<file path="config.mk">
export PLATFORM = asap7
export DESIGN_NAME = cpu_tick_stats_unit
export DESIGN_NICKNAME = d
export VERILOG_FILES = /design/src/rtl/cpu_tick_stats_unit.sv
export SDC_FILE = /design/constraint.sdc
export NUM_CORES = 1
export LEC_CHECK = 0
export ABC_AREA = 1
export ABC_CLOCK_PERIOD_IN_PS = 2010
export BUFFER_PORTS_ARGS = -buffer_cell BUFx2_ASAP7_75t_R
export CAP_MARGIN = 15
export CORE_MARGIN = 1.2
export CORE_UTILIZATION = 69
export CORNER = WC
export DETAILED_ROUTE_END_ITERATION = 12
export PLACE_DENSITY_LB_ADDON = 0.25
export SYNTH_ARGS = -nofsm -noshare
export SYNTH_HDL_FRONTEND = slang
export SYNTH_SLANG_ARGS = --single-unit
</file>
<file path="constraint.sdc">
# times in ps, capacitances in fF
create_clock -name fast_clk -period 2010 [get_ports fast_clk]
set_input_delay 100.5 -clock fast_clk [delete_from_list [all_inputs] [get_ports fast_clk]]
set_output_delay 100.5 -clock fast_clk [all_outputs]
set_load 0.5 [all_outputs]
</file>
<file path="src/rtl/cpu_tick_stats_unit.sv">
// CPU tick generator (free-run / single-step / pause), saturating event counters
// with halt freeze, and a scanned multi-digit 7-segment display of one counter.
module cpu_tick_stats_unit #(
   parameter int NUM_CNT  = 4,
   parameter int CNT_W    = 32,
   parameter int CPU_DIV  = 500000,
   parameter int SCAN_DIV = 50000,
   parameter int DIGITS   = 8
) (
   input  logic               fast_clk,
   input  logic               reset,
   input  logic [1:0]         run_mode,
   input  logic               step_btn,
   input  logic               clr,
   input  logic               halt,
   input  logic [NUM_CNT-1:0] cnt_inc,
   input  logic [3:0]         sel,
   output logic               cpu_tick,
   output logic               frozen,
   output logic [6:0]         seg_out,
   output logic [DIGITS-1:0]  seg_an,
   output logic               dp
);

   localparam int DIV_W  = $clog2(CPU_DIV);
   localparam int SCAN_W = (SCAN_DIV > 1) ? $clog2(SCAN_DIV) : 1;
   localparam int DIG_W  = (DIGITS > 1) ? $clog2(DIGITS) : 1;
   localparam int DISP_W = 4 * DIGITS;

   typedef enum logic [1:0] {
      MODE_RUN    = 2'b00,
      MODE_STEP   = 2'b01,
      MODE_PAUSE  = 2'b10,
      MODE_PAUSE2 = 2'b11
   } mode_e;

   function automatic logic [6:0] hex7(input logic [3:0] n);
      unique case (n)
         4'h0: hex7 = 7'b1000000;
         4'h1: hex7 = 7'b1111001;
         4'h2: hex7 = 7'b0100100;
         4'h3: hex7 = 7'b0110000;
         4'h4: hex7 = 7'b0011001;
         4'h5: hex7 = 7'b0010010;
         4'h6: hex7 = 7'b0000010;
         4'h7: hex7 = 7'b1111000;
         4'h8: hex7 = 7'b0000000;
         4'h9: hex7 = 7'b0010000;
         4'hA: hex7 = 7'b0001000;
         4'hB: hex7 = 7'b0000011;
         4'hC: hex7 = 7'b1000110;
         4'hD: hex7 = 7'b0100001;
         4'hE: hex7 = 7'b0000110;
         default: hex7 = 7'b0001110;
      endcase
   endfunction

   mode_e              mode;
   logic [1:0]         mode_q;
   logic [DIV_W-1:0]   div_cnt;
   logic               div_last;
   logic               sync1, sync2, step_prev, step_tick;
   logic [CNT_W-1:0]   cnt [NUM_CNT];
   logic [DISP_W-1:0]  disp_val, disp_next;
   logic [SCAN_W-1:0]  scan_cnt;
   logic [DIG_W-1:0]   dig_idx;
   logic [3:0]         nibble;

   assign mode     = mode_e'(run_mode);
   assign div_last = (div_cnt == DIV_W'(CPU_DIV - 1));
   assign cpu_tick = step_tick | ((mode == MODE_RUN) && div_last);

   // A mode change restarts the free-run period from zero.
   always_ff @(posedge fast_clk or posedge reset) begin
      if (reset) begin
         div_cnt <= '0;
         mode_q  <= 2'b00;
      end else begin
         mode_q <= run_mode;
         if (run_mode != mode_q || mode != MODE_RUN || div_last)
            div_cnt <= '0;
         else
            div_cnt <= div_cnt + DIV_W'(1);
      end
   end

   always_ff @(posedge fast_clk or posedge reset) begin
      if (reset) begin
         sync1     <= 1'b0;
         sync2     <= 1'b0;
         step_prev <= 1'b0;
         step_tick <= 1'b0;
      end else begin
         sync1     <= step_btn;
         sync2     <= sync1;
         step_prev <= sync2;
         step_tick <= sync2 && !step_prev && (mode == MODE_STEP);
      end
   end

   // NOTE: the counter array is real state, so every element is reset explicitly.
   always_ff @(posedge fast_clk or posedge reset) begin
      if (reset) begin
         for (int i = 0; i < NUM_CNT; i++) cnt[i] <= '0;
         frozen <= 1'b0;
      end else if (clr) begin
         for (int i = 0; i < NUM_CNT; i++) cnt[i] <= '0;
         frozen <= 1'b0;
      end else if (cpu_tick) begin
         if (!frozen) begin
            for (int i = 0; i < NUM_CNT; i++)
               if (cnt_inc[i] && cnt[i] != '1) cnt[i] <= cnt[i] + CNT_W'(1);
         end
         if (halt) frozen <= 1'b1;
      end
   end

   // NOTE: default assigned first so no path through the loop can infer a latch.
   always_comb begin
      disp_next = '0;
      for (int i = 0; i < NUM_CNT; i++)
         if (sel == 4'(i)) disp_next = DISP_W'(cnt[i]);
   end

   assign nibble = 4'(disp_val >> {dig_idx, 2'b00});
   assign seg_an = ~(DIGITS'(1) << dig_idx);
   assign dp     = ~(frozen && dig_idx == '0);

   always_ff @(posedge fast_clk or posedge reset) begin
      if (reset) begin
         disp_val <= '0;
         scan_cnt <= '0;
         dig_idx  <= '0;
         seg_out  <= 7'b1000000;
      end else begin
         disp_val <= disp_next;
         seg_out  <= hex7(nibble);
         if (scan_cnt == SCAN_W'(SCAN_DIV - 1)) begin
            scan_cnt <= '0;
            dig_idx  <= (dig_idx == DIG_W'(DIGITS - 1)) ? '0 : dig_idx + DIG_W'(1);
         end else begin
            scan_cnt <= scan_cnt + SCAN_W'(1);
         end
      end
   end

endmodule

</file>
# Word level (Yosys, flattened, before mapping)
# Memories as Yosys holds them, arrays and structs flattened. A register that Yosys moved wholly into a read port is not among the register bits.
# Cells that the tools add are included.
[word_totals]
reg_bits = 205
rom_bits = 112
input_bits = 15
word_cells = 83
n_memories = 1
output_inout_bits = 18
[classes]
n_reduce_logical = 26
bitwise_logic = 3
n_shift = 2
mux = 17
add_sub_neg = 7
n_eq_ne = 13
[memory_table]
columns = ["name", "words", "width", "rd", "rd_clocked_by_memory_dff", "wr", "line", "source"]
rows = [
  ["(no name shown)", 16, 7, 1, 1, 0, "38", "unique case (n)"],
]
[ops]
columns = ["op", "count"]
rows = [
  ["2-to-1 mux 128 bit", 3],
  ["2-to-1 mux 32 bit", 8],
  ["adder 32 x 1 -> 32 bit (second input constant)", 4],
  ["!= test 32 bit (second input constant)", 4],
  ["right shift 32 x 5 -> 4 bit", 1],
  ["adder 19 x 1 -> 19 bit (second input constant)", 1],
  ["equality test 19 bit (second input constant)", 1],
  ["2-to-1 mux 19 bit", 1],
  ["adder 16 x 1 -> 16 bit (second input constant)", 1],
  ["equality test 16 bit (second input constant)", 1],
  ["2-to-1 mux 16 bit", 1],
  ["nonzero test 2 bit", 7],
  ["AND reduction 3 bit", 4],
  ["equality test 4 x 2 -> 1 bit (second input constant)", 2],
  ["logical AND 1 bit", 8],
  ["NOT 8 bit", 1],
  ["left shift 1 x 3 -> 8 bit (first input constant)", 1],
  ["equality test 4 x 1 -> 1 bit (second input constant)", 1],
  ["zero test 4 bit", 1],
  ["adder 3 x 1 -> 3 bit (second input constant)", 1],
  ["equality test 3 bit (second input constant)", 1],
  ["zero test 3 bit", 1],
  ["2-to-1 mux 1 bit", 3],
  ["2-to-1 mux 3 bit", 1],
  ["other kinds (9)", 10],
]

# Logic depth before layout (Yosys ltp)
# Gate-level depths: netlist of run 1.
[logic_depth]
ltp_word = 6
mapped_depth = 12
depth_no_buf = 10

# Least setup slack after synthesis of run 1
# Ideal clock, no wire load.
[synth_timing]
kind = "register -> register"
startpoint = "register cnt[96] (netlist name)"
endpoint = "register cnt[104] (netlist name)"
stages_incl_launch_ff = 10
path_slack_ps = 1542.6
t_required_ps = 1972.5
synth_period_minus_slack_ps = 467.4
n_path_buf = 1
setup_ps = 37.5
arrival_ps = 429.9
cell_sequence = "DFFASRHQNx1 > NOR2x2 > NAND2x2 > NOR2x2 > AND2x4 > AOI21x1 > AOI21x1 > BUFx12f > OAI21x1 > OAI21x1"
[synth_between]
elab_chain_len = 5
elab_cells_between_ends = 9
cone_classes = "1 x add/sub; 1 x eq/ne; 4 x mux; 3 x reduce/logical"
[synth_lines]
columns = ["item", "line", "source"]
rows = [
  ["start, declared", "63", "logic [CNT_W-1:0] cnt [NUM_CNT];"],
  ["adder 32 x 1 -> 32 bit", "112", "if (cnt_inc[i] && cnt[i] != '1) cnt[i] <= cnt[i] + CNT_W'(1);"],
  ["2-to-1 mux 32 bit", "112", ""],
  ["2-to-1 mux 128 bit", "110", "if (!frozen) begin"],
  ["2-to-1 mux 128 bit", "109", "end else if (cpu_tick) begin"],
  ["2-to-1 mux 128 bit", "106", "end else if (clr) begin"],
]
# Several ways; a longest one is shown, not always the timed one. The select of a mux whose other input is x is not followed.
# A chain may end at the register's enable or synchronous reset.

# Worst setup path after layout of run 1
[layout_timing]
startpoint = "register div_cnt[0]"
endpoint = "register cnt[9] (netlist name)"
[layout_between]
elab_chain_len = 5
[layout_lines]
columns = ["item", "line", "source"]
rows = [
  ["start, declared", "60", "logic [DIV_W-1:0] div_cnt;"],
  ["start signal, assigned", "83", "div_cnt <= div_cnt + DIV_W'(1);"],
  ["equality test 19 bit", "70", "assign div_last = (div_cnt == DIV_W'(CPU_DIV - 1));"],
  ["logical AND 1 bit", "71", "assign cpu_tick = step_tick | ((mode == MODE_RUN) && div_last);"],
  ["OR 1 bit", "71", ""],
  ["nonzero test 2 bit (no line)", "-", ""],
  ["AND reduction 3 bit (no line)", "-", ""],
]
# No other way between the ends.

==> impl_metrics.ini, run 1 <==
[sta]
hold_viol = 0
slew_headroom_pct = 6.280
slew_viol_final = 0
worst_pin_slew_ps = 299.9
period_needed_ps = 817.8
setup_tns_ps = 0
rsz0062_at_grt = false
setup_violations = 0
fmax_ghz = 1.223
timing.final.crit_share_pct = 40.68
whs_ps = 7.953
finClkSkew_ps = 11.44

[yosys]
yosysTopAreaCell = DFFASRHQNx1
yosys-top-cells-count = 322 x OAI21x1, 239 x NOR2x1, 233 x INVx1, 212 x DFFASRHQNx1, 173 x NAND2x1
synth.distinct_cells = 33
postSynthCellCount = 1729
synth-seq-cells = 212
synth_area_leaders = DFFASRHQNx1 35%, OAI21x1 17%, NOR2x1 9.2%
yosysSeqAreaShare_pct = 35.42
synth.most_common_cell = OAI21x1
syn_area_sq_um = 226.9
synth_top_area_share_pct = 35.42
synthFlopType = DFFASRHQNx1
asyncSetResetFlopFracSynth_pct = 100.0
synth.avg_cell_area_sq_um = 0.1312
yosysWarnings = 1

[layout]
nets = 1974
area_growth_pct = 8.121
antenna_cells = 0
fin_cells = 2113
drive_gt1_share_pct = 13.23
n_fill_cell = 1604

[die]
rows = 66
io_pins = 33
coreArea_sq_um = 322.4
die_h_microns = 20.53
dieWidth_microns = 20.53
dieArea_sq_um = 421.6
initial_utilization_pct = 70.39

[clock_network]
cts_made_buffers = 28
cts_tree = built
root_buffer = BUFx4
clock_path_buffers = 3
postCtsSetupRepairBufs = 0
cts_sinks = 212
htree_levels = 1
clk_pin_slew_ps = 24
clock_latency_ps = 150

[grt]
grtUsageTotal_pct = 13.55
grt_pass1_vias = 14577
grt_pass1_wl_mm = 7.570
grt_max_degree = 99
grt.overflow.total = 0

[placement]
finalWeightedCongestion = 0.6109
dpl.hpwl_mm = 3.585
place_inst = 2053
io_buffers = 32

[power_and_ir_drop]
ir_worst_vdd_mv = 0.3225
power_leakage_nw = 2463
power.density_mw_per_mm2 = 732.0

[critical_path]
rr_endpoint = cnt[9]
ff2ff_path_depth = 10
crit_end = cnt[9]
worst_setup_path_start_kind = register
rrSetupSlack_ps = 1192
crit_arrival_ps = 925
reg2reg_from = div_cnt[0]
startpoint = div_cnt[0]
critPathRequiredTime_ps = 2117
crit_type = reg -> reg
crit_path_end_kind = register
crit_fanout = 61

[drt]
vias = 16248
antenna_left = 0
wl_per_cell_microns = 2.286
route.detailed.drc = 0
dr.pass1.iters = 6
drt_iter0_drc = 544
routed_via_density = 7.690
wirelength_mm = 4.831

[flow_run]
cap_viol_max_count = 0

[run_status]
status = complete, no violations

[hold_path]
min_path_type = in -> reg
==> worst min path at each step <==
stage | startpoint | to | cells past startpoint
finish | halt | frozen | 3
global route | halt | frozen | 3
CTS | step_btn | sync1 | 3
detailed placement | sync1 | sync2 | 1
global placement | sync1 | sync2 | 1
floorplan | sync1 | sync2 | 1
==> power by group <==
part | internal, W | switching, W
clock network | 0.0000598 | 0.0000379
registers | 0.0000570 | 0.00000141
logic | 0.00000442 | 0.0000166
total | 0.000121 | 0.0000559
==> logic make-up (layout without fill, tap and decap cells) <==
group                  count (synthesis)  after routing  synth area share [%]
AO/OA/AOI/OAI                        461            461                 24.11
AND/OR/NAND/NOR                      722            722                 30.66
buffers and inverters                309            350                 8.096
flip-flops                           212            212                 35.42
XOR/XNOR                              24             24                 1.696
other                                  1            212               0.01928
==> repair_timing <==
item / in CTS / in global routing
hold endpoints to repair: 50 / 1
hold buffers: 7 / 1
gates resized for setup: 0 / 0
setup endpoints to repair: 0 / 0
==> flip-flops by register name (all words and copies together) (netlist names) <==
| signal | cells |
|---|---|
| frozen | 1 |
| sync2 | 1 |
| disp_val | 32 |
| seg_out | 7 |
| mode_q | 2 |
| sync1 | 1 |
| dig_idx | 3 |
| cnt | 128 |
| step_tick | 1 |
| step_prev | 1 |
| scan_cnt | 16 |
| div_cnt | 19 |
==> critical path, cell delays in order, from the launching register on <==
cell	delay, ps
DFFASRHQNx1	115
NOR2x2	47
NAND2x2	40
INVx2	22
NAND3x1	42
OAI21x1	36
NOR2x2	77
BUFx5	140
BUFx2	155
OAI21x1	44
OAI21x1	20
==> through the flow <==
step	utilization (%)	power, W	area (sq um)	worst slack (ps)
2_1_floorplan	-	0.00008153	236.2	623.9
3_3_place_gp	73.30	0.00008234	236.3	1234
3_5_place_dp	73.30	0.00008258	236.3	1218
4_1_cts	76.09	0.0001793	245.3	1210
5_1_grt	76.11	0.0001844	245.4	1174
6_report	76.11	0.0001796	245.4	1192
==> placed cells by master, fill, tap and decap left out, types with 4 or more instances in the layout <==
cell         netlist  final
AO22x1            33     33
AND3x1            45     45
NOR3x1             8      8
AND4x1             7      7
NAND2x2            8      8
AO21x1            18     18
BUFx10             0      8
TIEHIx1            1    212
AO221x1           32     32
INVx3              2      4
OAI21x1          322    322
BUFx2             29     61
NAND3x1           61     61
AOI21x1           42     42
NAND2x1          173    173
AOI22x1            4      4
OR3x1             67     67
NOR2x1           239    239
DFFASRHQNx1      212    212
OR4x1             10     10
OA21x2             8      8
NOR2x2            10     10
OR2x2              9      9
XOR2x2            24     24
AND2x2            83     83
INVx1            233    231
BUFx8              0     32
==> final cells by class <==
class	instances	area [sq um]	area share (%)
Clock buffer	48	7.902	3.221
Sequential cell	212	80.37	32.75
Tie cell	212	9.273	3.779
Clock inverter	4	0.5832	0.2377
Tap cell	132	3.849	1.569
Multi-Input combinational cell	1207	128.1	52.23
Timing Repair Buffer	62	4.753	1.937
Inverter	236	10.48	4.273
==> per-layer routing <==
metal	routed length, microns	vias up	part of all wire [%]	track usage (%)
M5	96	2	2.0	1.854
M1	-	5927	-	-
M2	1557	8943	32	31.49
M3	2530	1270	52	29.71
M4	644	106	13	2.498
M7	0	-	0	0
M6	2	0	0.041	0
(Power assumes the default switching activity.)
==> inputs of run 2 (changes only) <==
- ABC_CLOCK_PERIOD_IN_PS: 2010 -> 754
- CORE_UTILIZATION: 69 -> 64
- clock period: 2010 -> 754 ps (I/O delays scaled with it)
==> impl_metrics.ini, run 2 (synthesis gave the netlist of run 1 again) <==
[critical_path]
worst_setup_path_start_kind = register
crit_type = reg -> reg
critPathRequiredTime_ps = 868
worstPathCellList = INVx3 > NOR2x1 > AOI22x1 > AOI21x1 > NOR2x1 > INVx1 > AOI21x1 > INVx1 > OAI21x1
cpPeakStageDelay_ps = 172
rrSetupSlack_ps = 149
crit_path_end_kind = register
crit_arrival_ps = 719
crit_fanout = 11
cp_slowest_cell = DFFASRHQNx1

[sta]
slew_viol_final = 0
setup_violations = 0
setup_tns_ps = 0
whs_ps = 6.405
finClkSkew_ps = 11.23
slew_headroom_pct = 7.982
hold_viol = 0
period_needed_ps = 604.8
timing.final.crit_share_pct = 80.22
rsz0062_at_grt = false
fmax_ghz = 1.653
worst_pin_slew_ps = 294.5

[grt]
grt_pass1_wl_mm = 7.652
grt_pass1_vias = 14652
grt.overflow.total = 0
grt_max_degree = 81
grtUsageTotal_pct = 12.88

[power_and_ir_drop]
power.density_mw_per_mm2 = 1854
power_leakage_nw = 2487
power_w = 0.0004575
ir_worst_vdd_mv = 0.8847

[die]
die_h_microns = 21.23
initial_utilization_pct = 65.00
dieArea_sq_um = 450.7
rows = 69
coreArea_sq_um = 349.1
io_pins = 33
dieWidth_microns = 21.23

[clock_network]
cts_sinks = 212
clock_path_buffers = 3
root_buffer = BUFx4
htree_levels = 1
cts_made_buffers = 27
clock_latency_ps = 150
cts_tree = built
clk_pin_slew_ps = 24

[layout]
largestRegisters = cnt x128, disp_val x32, div_cnt x19
antenna_cells = 0
largest-register = cnt
final_util_pct = 70.71
final_cell_mix = 322 x OAI21x1, 239 x NOR2x1, 231 x INVx1
area_growth_pct = 8.770
n_fill_cell = 1828
drive_gt1_share_pct = 14.22
nets = 1999
final_common_cell = OAI21x1
largest_register_ffs = 128

[placement]
dpl.hpwl_mm = 3.561
io_buffers = 32
finalWeightedCongestion = 0.6245

[drt]
vias = 16148
antenna_left = 0
drt_iter0_drc = 350
dr.pass1.iters = 4
routed_via_density = 7.539
wl_per_cell_microns = 2.249
wirelength_mm = 4.818
route.detailed.drc = 0

[flow_run]
cap_viol_max_count = 0

[hold_path]
min_path_type = in -> reg

[run_status]
status = complete, no violations
[run 2: worst max-delay path: cells and delay by family, from the launching register on]
kind / cells / cell delay (ps)
flip-flops: 1 / 172
buffers and inverters: 3 / 152
AND/OR/NAND/NOR: 2 / 122
AO/OA/AOI/OAI: 4 / 121
[run 2: final timing paths]
kind / startpoint / to / cells after the start
max: dig_idx[1] / seg_out[0] / 9
min: cnt_inc[3] / cnt[31] / 6
max reg2reg: dig_idx[1] / seg_out[0] / 9
min reg2reg: sync1 / sync2 / 1
max in group asynchronous: reset / cnt[11] / 8
min in group asynchronous: reset / seg_out[6] / 7
[run 2: area by class of cell]
| type | instances | area (sq um) | share of cell area, % |
|---|---|---|---|
| clock buffers | 41 | 6.896 | 2.794 |
| tie cells | 212 | 9.273 | 3.757 |
| clock inverters | 8 | 0.5978 | 0.2422 |
| flip-flops and latches | 212 | 80.37 | 32.56 |
| inverters | 236 | 10.51 | 4.259 |
| repair buffers | 88 | 7.013 | 2.841 |
| multi-input cells | 1207 | 128.1 | 51.92 |
| well taps | 138 | 4.024 | 1.630 |
[run 2: through the flow]
step / cell area, sq um / worst slack (ps) / cells
detailed placement: 237.0 / 160.8 / 2063
global route: 246.8 / 131.3 / 2142
CTS: 246.8 / 155.2 / 2141
global placement: 237.0 / 174.9 / 2063
finish: 246.8 / 149.2 / 2142
floorplan: 236.2 / 71.71 / 1940
[run 2: where the power goes]
part	switching (W)	internal, W	total, W
Clock	0.000100	0.000141	0.000241
Combinational	0.0000447	0.0000136	0.0000603
Sequential	0.00000360	0.000152	0.000156
Total	0.000149	0.000306	0.000457
[run 2: timing repair]
action / in CTS / in global routing
setup buffers: 0 / 0
hold endpoints to repair: 99 / 4
hold buffers: 29 / 1
[run 2: layer usage]
layer	vias up	wire length [microns]	part of all wire, %	track usage, %
M5	0	110	2.3	2.173
M2	9041	1612	33	30.09
M7	-	0	0	0
M1	5975	-	-	-
M3	1033	2515	52	27.84
M4	99	579	12	2.329
M6	0	0	0	0
